$ cat config.mk
export PLATFORM = asap7
export DESIGN_NAME = guess_round_ctrl
export DESIGN_NICKNAME = d
export VERILOG_FILES = /design/src/rtl/guess_round_ctrl.sv
export SDC_FILE = /design/constraint.sdc
export NUM_CORES = 1
export LEC_CHECK = 0
export ABC_AREA = 1
export ABC_CLOCK_PERIOD_IN_PS = 532
export BUFFER_PORTS_ARGS = -buffer_cell BUFx2_ASAP7_75t_R
export CORE_MARGIN = 1
export CORE_UTILIZATION = 40
export CORNER = BC
export CTS_CLUSTER_DIAMETER = 5
export DETAILED_ROUTE_END_ITERATION = 16
export SYNTH_ARGS = -nofsm -noshare
export SYNTH_HDL_FRONTEND = slang
export SYNTH_SLANG_ARGS = --single-unit
$ cat constraint.sdc
# times in ps, capacitances in fF
create_clock -name clk -period 532 [get_ports clk]
set_input_delay 26.6 -clock clk [delete_from_list [all_inputs] [get_ports clk]]
set_output_delay 26.6 -clock clk [all_outputs]
set_load 5 [all_outputs]
$ cat src/rtl/guess_round_ctrl.sv
// Round controller for a symbol-sequence guessing game.
// Captures a secret sequence from four symbol buttons, then accepts up to
// MAX_TURNS guesses. Each guess is handed to an external comparator, and the
// round ends in WIN or LOSE. The sequence store and comparator sit outside
// this block; it drives their write and compare strobes.
module guess_round_ctrl #(
    parameter int MAX_LEN   = 7,
    parameter int MIN_LEN   = 4,
    parameter int MAX_TURNS = 3
) (
    input  logic       clk,
    input  logic       reset,
    input  logic [3:0] btn,
    input  logic       enter,
    output logic       wr_en,
    output logic       wr_sel,
    output logic [2:0] wr_slot,
    output logic [1:0] wr_sym,
    output logic       clr_guess,
    output logic       cmp_req,
    input  logic       cmp_done,
    input  logic       cmp_match,
    output logic [2:0] phase,
    output logic [1:0] turn,
    output logic [2:0] len_rel,
    output logic       win,
    output logic       lose
);

    typedef enum logic [2:0] {
        PH_SECRET = 3'd0,
        PH_GUESS  = 3'd1,
        PH_CMP    = 3'd2,
        PH_WIN    = 3'd3,
        PH_LOSE   = 3'd4
    } phase_t;

    localparam logic [2:0] MAX_LEN_C   = 3'(MAX_LEN);
    localparam logic [2:0] MIN_LEN_C   = 3'(MIN_LEN);
    localparam logic [1:0] MAX_TURNS_C = 2'(MAX_TURNS);

    // len_rel encoding {smaller, equal, bigger}
    localparam logic [2:0] REL_SMALLER = 3'b100;
    localparam logic [2:0] REL_EQUAL   = 3'b010;
    localparam logic [2:0] REL_BIGGER  = 3'b001;

    phase_t     state, state_n;
    logic [2:0] scount, scount_n;
    logic [2:0] gcount, gcount_n;
    logic [1:0] turn_n, turn_inc;

    // Edge-detect history; armed is low for the first cycle after reset so a
    // button held across reset deassert only loads the history.
    logic [3:0] btn_q;
    logic       enter_q;
    logic       armed;

    logic [3:0] btn_rise;
    logic       btn_hit;
    logic [1:0] btn_idx;
    logic       enter_rise;

    logic       wr_en_n, wr_sel_n, clr_guess_n, cmp_req_n, win_n, lose_n;
    logic [2:0] wr_slot_n, len_rel_n;
    logic [1:0] wr_sym_n;

    assign phase = state;

    // Press detection: rising edges only, lowest-index button has priority.
    always_comb begin
        btn_rise   = armed ? (btn & ~btn_q) : 4'b0000;
        enter_rise = armed & enter & ~enter_q;
        btn_hit    = |btn_rise;
        btn_idx    = 2'd0;
        for (int i = 3; i >= 0; i--) begin
            if (btn_rise[i]) btn_idx = 2'(i);
        end
    end

    // Next-state and registered-output values for the round FSM.
    always_comb begin
        // NOTE: every signal gets a default before the case so no path can leave one unassigned (no latches).
        state_n     = state;
        scount_n    = scount;
        gcount_n    = gcount;
        turn_n      = turn;
        turn_inc    = turn + 2'd1;
        wr_en_n     = 1'b0;
        wr_sel_n    = wr_sel;
        wr_slot_n   = wr_slot;
        wr_sym_n    = wr_sym;
        clr_guess_n = 1'b0;
        cmp_req_n   = cmp_req;
        len_rel_n   = len_rel;
        win_n       = win;
        lose_n      = lose;

        case (state)
            PH_SECRET: begin
                if (btn_hit) begin
                    // a button edge always swallows a same-cycle enter edge
                    if (scount < MAX_LEN_C) begin
                        wr_en_n   = 1'b1;
                        wr_sel_n  = 1'b0;
                        wr_slot_n = scount;
                        wr_sym_n  = btn_idx;
                        scount_n  = scount + 3'd1;
                    end
                end else if (enter_rise && (scount >= MIN_LEN_C)) begin
                    state_n  = PH_GUESS;
                    gcount_n = 3'd0;
                end
            end

            PH_GUESS: begin
                if (btn_hit) begin
                    if (gcount < MAX_LEN_C) begin
                        wr_en_n   = 1'b1;
                        wr_sel_n  = 1'b1;
                        wr_slot_n = gcount;
                        wr_sym_n  = btn_idx;
                        gcount_n  = gcount + 3'd1;
                    end
                end else if (enter_rise && (gcount >= MIN_LEN_C)) begin
                    state_n   = PH_CMP;
                    cmp_req_n = 1'b1;
                    if (gcount > scount)       len_rel_n = REL_SMALLER;
                    else if (gcount == scount) len_rel_n = REL_EQUAL;
                    else                       len_rel_n = REL_BIGGER;
                end
            end

            PH_CMP: begin
                if (cmp_done) begin
                    cmp_req_n = 1'b0;
                    if (cmp_match && (gcount == scount)) begin
                        state_n   = PH_WIN;
                        win_n     = 1'b1;
                        len_rel_n = REL_EQUAL;
                    end else begin
                        if (turn != MAX_TURNS_C) turn_n = turn_inc;
                        if (turn_inc == MAX_TURNS_C) begin
                            state_n = PH_LOSE;
                            lose_n  = 1'b1;
                        end else begin
                            state_n     = PH_GUESS;
                            clr_guess_n = 1'b1;
                            gcount_n    = 3'd0;
                        end
                    end
                end
            end

            PH_WIN, PH_LOSE: begin
                // terminal until reset
            end

            default: state_n = PH_SECRET;
        endcase
    end

    // State, counters, edge history and all outputs; reset clears everything at once.
    always_ff @(posedge clk or posedge reset) begin
        // NOTE: non-blocking assignments so every register samples pre-edge values.
        if (reset) begin
            state     <= PH_SECRET;
            scount    <= 3'd0;
            gcount    <= 3'd0;
            turn      <= 2'd0;
            btn_q     <= 4'b0000;
            enter_q   <= 1'b0;
            armed     <= 1'b0;
            wr_en     <= 1'b0;
            wr_sel    <= 1'b0;
            wr_slot   <= 3'd0;
            wr_sym    <= 2'd0;
            clr_guess <= 1'b0;
            cmp_req   <= 1'b0;
            len_rel   <= 3'b000;
            win       <= 1'b0;
            lose      <= 1'b0;
        end else begin
            state     <= state_n;
            scount    <= scount_n;
            gcount    <= gcount_n;
            turn      <= turn_n;
            btn_q     <= btn;
            enter_q   <= enter;
            armed     <= 1'b1;
            wr_en     <= wr_en_n;
            wr_sel    <= wr_sel_n;
            wr_slot   <= wr_slot_n;
            wr_sym    <= wr_sym_n;
            clr_guess <= clr_guess_n;
            cmp_req   <= cmp_req_n;
            len_rel   <= len_rel_n;
            win       <= win_n;
            lose      <= lose_n;
        end
    end

endmodule
==> results of run 1 <==
[worst paths after layout]
| path | slack [ps] | cells past startpoint | to | start |
|---|---|---|---|---|
| setup / recovery | 301 | 7 | wr_slot[1] | phase[2] |
| hold / removal | 3 | 2 | clr_guess | cmp_done |
| setup reg to reg | 301 | 7 | wr_slot[1] | phase[2] |
| hold reg to reg | 38 | 1 | lose | lose |
| max in group asynchronous | 465 | 2 | gcount[1] | reset |
| min in group asynchronous | 36 | 2 | lose | reset |
[cells by family after synthesis]
family / count (synthesis) / synth area share, %
AND/OR/NAND/NOR: 89 / 32.27
AO/OA/AOI/OAI: 50 / 18.92
flip-flops: 31 / 39.11
buffers and inverters: 49 / 9.558
other: 1 / 0.1456
[per-layer routing]
metal / up-vias / global-route usage, % / share of wire, %
M1: 791 / - / -
M2: 1088 / 14.32 / 42
M3: 65 / 11.89 / 48
M4: 17 / 1.911 / 6.8
M5: 0 / 1.913 / 2.7
M6: 0 / 0 / 0
M7: - / 0 / 0
[final cells by class]
type | instances | area, um2 | share of cell area (%)
multi-input cells | 139 | 15.38 | 42.97
flip-flops and latches | 31 | 11.75 | 32.83
repair buffers | 37 | 2.697 | 7.536
inverters | 42 | 1.968 | 5.499
well taps | 62 | 1.808 | 5.051
tie cells | 32 | 1.400 | 3.910
clock buffers | 8 | 0.7873 | 2.200
[worst max-delay path: stages (launching register included)]
cell         delay (ps)
DFFASRHQNx1          77
NAND2x2              25
NOR2x2               25
NAND2x2              19
OA21x2               22
NOR2x2               19
NAND2x1              12
OA21x2               16
[cells in the final DEF, fill, tap and decap left out, types with 7 or more instances in the layout]
master	n
BUFx2	43
INVx1	36
TIEHIx1	32
NAND2x1	31
DFFASRHQNx1	31
NOR2x1	24
OAI21x1	23
NAND3x1	12
AOI21x1	8
AO21x1	7
[registers in the layout (all words and copies together) (netlist names), 2 cells and up]
| name | cells |
|---|---|
| btn_q | 4 |
| gcount | 3 |
| len_rel | 3 |
| phase | 3 |
| scount | 3 |
| wr_slot | 3 |
| turn | 2 |
| wr_sym | 2 |
[repair_timing]
action                    4_1_cts  5_1_grt
hold endpoints to repair        5        1
hold buffers                    9        1
setup buffers                   0        0
[metrics by stage]
step	total power, mW	util [%]	instance area (um2)	instances
2_1_floorplan	0.4832	-	31.41	251
3_3_place_gp	0.5217	47.40	34.28	333
3_5_place_dp	0.5223	47.40	34.28	333
4_1_cts	0.5855	49.40	35.72	350
5_1_grt	0.6049	49.50	35.79	351
6_report	0.5810	49.50	35.79	351
[power breakdown]
part / internal (mW) / leakage (nW) / switching [mW]
Combinational: 0.124 / 12.8 / 0.240
Clock: 0.0318 / 0.565 / 0.0295
Sequential: 0.121 / 3.59 / 0.0357
==> out/metrics.cfg, run 1 <==
[detailed_routing]
finalWirelength_um = 528
dr_wl_m3_um = 253
drt-m2-wl_um = 224
viasPerCell = 5.587
num_vias = 1961
wl_per_cell_um = 1.504
drtIter0Drc = 24
drt_first_pass_iters = 3
route.m4.wl_um = 36
drc_errors = 0
antenna_left = 0

[finish]
fin_nets = 297
drive_above_1_share_pct = 24.57
antenna_cells = 0
area_growth_pct = 19.12
nFillCells = 388

[global_route]
grt_max_degree = 32
grt_pass1_vias = 1921
globalRouteTotalUtil_pct = 6.137
grt_pass1_wl_um = 897
grt_overflow = 0

[setup_path]
critPathArrivalTime_ps = 255
critPathKind = reg2reg
worstPathRequired_ps = 556
end_kind = register
crit_fanout = 10
crit_path_start_kind = register

[floorplan]
die_x_um = 10.67
ioPinCount = 28
placementRows = 31
start_util_pct = 41.55
die_h_um = 10.67
coreArea_um2 = 72.32
die_area_um2 = 113.8

[sta]
drv_slew = 0
rsz0062_at_grt = false
setup_viol_count_final = 0
fin_crit_sh_pct = 43.38
layout_setup_ws_ps = 301.2
relSlewSlack_pct = 38.96
tightestPinTransition_ps = 195.3
hold_slack_ps = 2.992
hold_violations = 0
fin_tns_setup_ps = 0
fmax_ghz = 4.333
finClkSkew_ps = 3.154
fin_crit_ps = 230.8

[synth]
avgSynthCellArea_um2 = 0.1366
yosysMostFrequentCell = INVx1
ys.flop_type = DFFASRHQNx1
seq_area_frac_synth_pct = 39.11
synthTopCellsByCount = 36 x INVx1, 31 x DFFASRHQNx1, 31 x NAND2x1
synth_top_area_share_pct = 39.11
ys_ff_latch = 31
synth.largest_area_cell = DFFASRHQNx1
netlist_instances = 220
yosysUniqueCellTypes = 31
yosys_warnings = 1
synthesis.area_um2 = 30.05
synth_area_leaders = DFFASRHQNx1 39%, NAND2x1 9.0%, OAI21x1 8.9%
async_flop_share_pct = 100.0

[clocking]
cts_resized = 0
cts_tree = built
htreeDepth = 2
clkTransAtPathRegs_ps = 22
cts_root_buf = BUFx2
cts.sinks = 31
clockBufferDepth = 2
cts_buffers = 5
clk_latency_ps = 37

[place]
dp_hpwl_um = 404.1
pre_cts_slack_ps = 305.3
port_buffers = 27
place_congestion = 0.5378

[power]
vdd_drop_max_v = 0.002968
p_leak_nw = 17.00
power_density_nw_per_um2 = 16230

[status]
outcome = complete, no violations

[worst_hold_path]
hold_path_class = in2reg

[flow_run]
maxCapViolations = 0

Note: power is estimated with default switching activity, not from simulation.
==> run 2, diff against run 1 <==
- ABC_CLOCK_PERIOD_IN_PS: 532 -> 230
- clock period: 532 -> 230 ps (I/O delays scaled with it)
==> out/metrics.cfg, run 2 (synthesized netlist as in run 1, its figures left out) <==
[worst_hold_path]
hold_path_class = in2async

[finish]
antenna_cells = 0  ; unchanged
fin_nets = 316  ; +6.4%
area_growth_pct = 24.16
largest_register_ffs = 4  ; unchanged
layout_common_cells = 51 x BUFx2, 36 x INVx1, 32 x TIEHIx1, 31 x NAND2x1, 31 x DFFASRHQNx1
largest_register = btn_q
fin_area_um2 = 37.31  ; +4.2%
final_common_cell = BUFx2
nFillCells = 391  ; +0.77%
drive_above_1_share_pct = 28.99  ; +4.4 points

[power]
p_leak_nw = 18.37  ; +8.1%
pwr-share-seq_pct = 24.1  ; -2.8 points
combPwrFrac_pct = 65.1  ; +2.6 points
p_clk_share_pct = 10.8  ; +0.2 points
p_switching_mw = 0.7140  ; +130%
swShare_pct = 51.62  ; -0.86 points
power.internal_mw = 0.6692  ; +140%
vdd_drop_max_v = 0.007748  ; +160%
power_density_nw_per_um2 = 37070  ; +130%
finalPower_mw = 1.383  ; +140%

[global_route]
grt_pass1_vias = 1899  ; -1.1%
grt_pass1_wl_um = 858  ; -4.3%
globalRouteTotalUtil_pct = 5.961  ; -0.18 points
grt_overflow = 0  ; unchanged
grt_max_degree = 18  ; -44%

[clocking]
clockBufferDepth = 2  ; unchanged
htreeDepth = 2  ; unchanged
cts_tree = built
cts_buffers = 5  ; unchanged
cts.sinks = 31  ; unchanged
clkTransAtPathRegs_ps = 23  ; about the same
cts_root_buf = BUFx2
clk_latency_ps = 37  ; about the same
cts_resized = 0  ; unchanged

[setup_path]
worst-path-buf-inv = 0  ; unchanged
cp_cell_sequence = NAND3x1 > AO21x2 > OAI21x1 > NOR2x2 > NAND3x1 > NAND2x1
crit_path_start_kind = register
crit_fanout = 7  ; -3
worstPathRequired_ps = 254  ; -302 ps
r2r_cells = 6  ; -1
critPathKind = reg2reg
path_depth = 6  ; -1
crit_slowest_cell = DFFASRHQNx1
end_kind = register
crit_family = simple AND/OR/NAND/NOR gates
cp_slowest_stage_delay_ps = 71  ; -6 ps
cpMostUsedCell = NAND3x1
critPathArrivalTime_ps = 234  ; -20 ps

[detailed_routing]
viasPerCell = 5.621  ; +0.60%
finalWirelength_um = 528  ; unchanged
drc_errors = 0  ; unchanged
antenna_left = 0  ; unchanged
drtIter0Drc = 23  ; -4.2%
num_vias = 2074  ; +5.8%
wl_per_cell_um = 1.431  ; -4.9%
drt_first_pass_iters = 2  ; -1

[sta]
setup_viol_count_final = 0  ; unchanged
fmax_ghz = 4.760  ; +9.8%
fin_crit_ps = 210.1  ; -20.69 ps
relSlewSlack_pct = 69.85  ; +31 points
hold_violations = 0  ; unchanged
drv_slew = 0  ; unchanged
fin_tns_setup_ps = 0  ; unchanged
finClkSkew_ps = 3.352  ; +0.1979 ps
tightestPinTransition_ps = 96.47  ; -98.85 ps
rsz0062_at_grt = false
fin_crit_sh_pct = 91.34  ; +48 points

[floorplan]
placementRows = 31  ; unchanged
start_util_pct = 41.55  ; unchanged
die_h_um = 10.67  ; unchanged
die_x_um = 10.67  ; unchanged
coreArea_um2 = 72.32  ; unchanged
die_area_um2 = 113.8  ; unchanged
ioPinCount = 28  ; unchanged

[flow_run]
maxCapViolations = 0  ; unchanged

[status]
outcome = complete, no violations

[place]
port_buffers = 27  ; unchanged
place_congestion = 0.5258  ; -2.2%
dp_hpwl_um = 417  ; +3.2%
dpl_cell_area_um2 = 35.15  ; +2.6%

[run 2: changes by cell type in the layout (fill, tap and decap cells not counted), sizes merged]
cell / before / now
BUF: 45 / 63
[run 2: final cells by class]
| cell class | count | area [um2] | share of cell area (%) |
|---|---|---|---|
| multi-input combinational | 139 | 15.38 | 41.23 |
| sequential | 31 | 11.75 | 31.50 |
| timing repair buffer | 56 | 4.228 | 11.33 |
| inverter | 42 | 1.968 | 5.276 |
| tap | 62 | 1.808 | 4.846 |
| tie | 32 | 1.400 | 3.751 |
| clock buffer | 7 | 0.7727 | 2.071 |
[run 2: worst register-to-register path, stage by stage, from the launching register on]
cell,delay (ps)
DFFASRHQNx1,71
NAND3x1,47
AO21x2,28
OAI21x1,14
NOR2x2,17
NAND3x1,11
NAND2x1,10
[run 2: repair_timing]
| action | 4_1_cts | 5_1_grt |
|---|---|---|
| setup buffers | 0 | 0 |
| hold buffers | 18 | 1 |
| hold endpoints to repair | 22 | 1 |
[run 2: worst paths after layout]
kind                            startpoint         end  slack (ps)
max in group asynchronous            reset   scount[1]         167
worst max-delay path              phase[1]  len_rel[2]          20
worst min-delay path                 reset        lose           2
worst min register to register        lose        lose          38
worst max register to register    phase[1]  len_rel[2]          20
min in group clk                 cmp_match    phase[1]           6
[run 2: metrics by stage]
| stage | setup slack [ps] | hold slack, ps | util, % | instances |
|---|---|---|---|---|
| after detailed placement | 24.26 | 14.07 | 48.61 | 343 |
| after global routing | 11.48 | 4.033 | 51.59 | 369 |
| final | 19.91 | 2.412 | 51.59 | 369 |
| after global placement | 24.34 | 14.04 | 48.61 | 343 |
| after CTS | 20.52 | 0.9876 | 51.49 | 368 |
| after floorplan | 39.41 | 1.528 | - | 251 |
[run 2: per-layer routing]
| metal | share of wire, % | GRT usage [%] | vias to the layer above | wire length [um] |
|---|---|---|---|---|
| M5 | 2.3 | 1.725 | 0 | 12 |
| M7 | 0 | 0 | - | 0 |
| M4 | 8.5 | 2.452 | 18 | 45 |
| M1 | - | - | 828 | - |
| M6 | 0 | 0 | 0 | 0 |
| M2 | 42 | 13.68 | 1143 | 222 |
| M3 | 47 | 11.39 | 85 | 247 |
[run 2: power groups by stage]
stage	logic (mW)	clock network (mW)	registers [mW]
after CTS	0.907	0.152	0.334
final	0.900	0.149	0.334
after floorplan	0.798	0	0.320
after global routing	0.940	0.158	0.338
after global placement	0.898	0	0.340
after detailed placement	0.899	0	0.340
==> run 3, diff against run 2 <==
- CELL_PAD_IN_SITES_DETAIL_PLACEMENT: not set -> 1
- CELL_PAD_IN_SITES_GLOBAL_PLACEMENT: not set -> 1
- PLACE_DENSITY_LB_ADDON: not set -> 0.1
==> out/metrics.cfg, run 3 (synthesized netlist as in run 1, its figures left out) <==
[status]
outcome = complete, no violations

[detailed_routing]
drtIter0Drc = 46  ; +100%
drt-m2-wl_um = 242  ; +9.0%
antenna_left = 0  ; unchanged
num_vias = 2079  ; +0.24%
drc_errors = 0  ; unchanged
finalWirelength_um = 579  ; +9.7%
route.m4.wl_um = 43  ; -4.4%
routed.top_layer = M5
dr_wl_m3_um = 277  ; +12%
wl_per_cell_um = 1.569  ; +9.7%
viasPerCell = 5.634  ; +0.24%
drt_first_pass_iters = 2  ; unchanged

[finish]
layout_common_cells = 52 x BUFx2, 36 x INVx1, 32 x TIEHIx1, 31 x NAND2x1, 31 x DFFASRHQNx1
drive_above_1_share_pct = 28.99  ; unchanged
area_growth_pct = 23.92
antenna_cells = 0  ; unchanged
final_common_cell = BUFx2
fin_area_um2 = 37.24  ; -0.20%
largest_register = btn_q
fin_nets = 315  ; -0.32%
nFillCells = 536  ; +37%
largest_register_ffs = 4  ; unchanged

[floorplan]
start_util_pct = 41.55  ; unchanged
die_h_um = 10.67  ; unchanged
die_x_um = 10.67  ; unchanged
coreArea_um2 = 72.32  ; unchanged
die_area_um2 = 113.8  ; unchanged
ioPinCount = 28  ; unchanged
placementRows = 31  ; unchanged

[sta]
fin_crit_ps = 210.0  ; -0.1109 ps
drv_slew = 0  ; unchanged
setup_viol_count_final = 0  ; unchanged
fin_tns_setup_ps = 0  ; unchanged
rsz0062_at_grt = false
relSlewSlack_pct = 76.47  ; +6.6 points
hold_violations = 0  ; unchanged
fmax_ghz = 4.762  ; about the same
finClkSkew_ps = 2.792  ; -0.5604 ps
fin_crit_sh_pct = 91.29  ; about the same
hold_slack_ps = 7.408  ; +4.996 ps
tightestPinTransition_ps = 75.31  ; -21.16 ps

[clocking]
clockBufferDepth = 2  ; unchanged
postCtsSetupBuffers = 0  ; unchanged
clk_latency_ps = 37  ; about the same
cts_resized = 0  ; unchanged
clkTransAtPathRegs_ps = 22  ; about the same
postCtsHoldBufs = 18  ; unchanged
cts_tree = built
cts.sinks = 31  ; unchanged
cts_root_buf = BUFx2
htreeDepth = 2  ; unchanged
cts_buffers = 5  ; unchanged

[setup_path]
crit_path_start_kind = register
critPathArrivalTime_ps = 234  ; about the same
crit_fanout = 6  ; -1
critPathKind = reg2reg
end_kind = register
worstPathRequired_ps = 254  ; about the same

[global_route]
grt_overflow = 0  ; unchanged
grt_pass1_wl_um = 972  ; +13%
grt_pass1_vias = 2005  ; +5.6%
grt_max_degree = 32  ; +14
globalRouteTotalUtil_pct = 6.800  ; +0.84 points

[power]
p_leak_nw = 18.22  ; -0.84%
vdd_drop_max_v = 0.007414  ; -4.3%
power_density_nw_per_um2 = 37100  ; about the same

[place]
dp_hpwl_um = 448.7  ; +7.6%
place_congestion = 0.4961  ; -5.6%
port_buffers = 27  ; unchanged
dpl_cell_area_um2 = 35.06  ; -0.25%

[flow_run]
maxCapViolations = 0  ; unchanged

[worst_hold_path]
hold_path_class = in2async

==> run 3: layout make-up <==
type | count | area (um2) | area share, %
clock buffer | 8 | 0.7873 | 2.114
inverter | 42 | 1.968 | 5.286
timing repair buffer | 55 | 4.141 | 11.12
tap | 62 | 1.808 | 4.855
multi-input combinational | 139 | 15.38 | 41.31
tie | 32 | 1.400 | 3.759
sequential | 31 | 11.75 | 31.56
==> run 3: worst max-delay path, stage by stage (launching register included) <==
cell and delay (ps):
DFFASRHQNx1 71, NAND2x1 24, NOR2x2 19, NAND2x1 16
INVx1 9, NOR2x1 9, NAND2x1 8, NOR2x1 18
NAND3x1 11, NAND2x1 9
==> run 3: path summary, 6_finish.rpt <==
path / depth (start not counted) / endpoint / slack [ps] / start
max reg2reg: 9 / gcount[0] / 20 / phase[0]
min: 4 / btn_q[3] / 7 / reset
min reg2reg: 1 / lose / 38 / lose
min in group clk: 4 / gcount[2] / 8 / cmp_match
max in group asynchronous: 4 / gcount[1] / 202 / reset
max: 9 / gcount[0] / 20 / phase[0]
==> run 3: power by group <==
group          internal [mW]  switching, mW
clock                 0.0736         0.0689
sequential             0.278         0.0625
combinational          0.311          0.587
total                  0.663          0.718
==> run 3: routing by layer <==
layer / vias up / GRT usage, %
M1: 827 / -
M2: 1155 / 15.90
M3: 79 / 13.33
M4: 18 / 2.128
M5: 0 / 1.875
M6: 0 / 0
M7: - / 0
==> run 3: metrics by stage <==
step	worst slack, ps	util (%)	power (mW)	instances
after floorplan	39.41	-	1.118	251
after global placement	25.34	48.49	1.241	342
after detailed placement	24.00	48.49	1.243	342
after CTS	19.77	51.39	1.394	368
after global routing	10.27	51.49	1.442	369
final	20.02	51.49	1.381	369
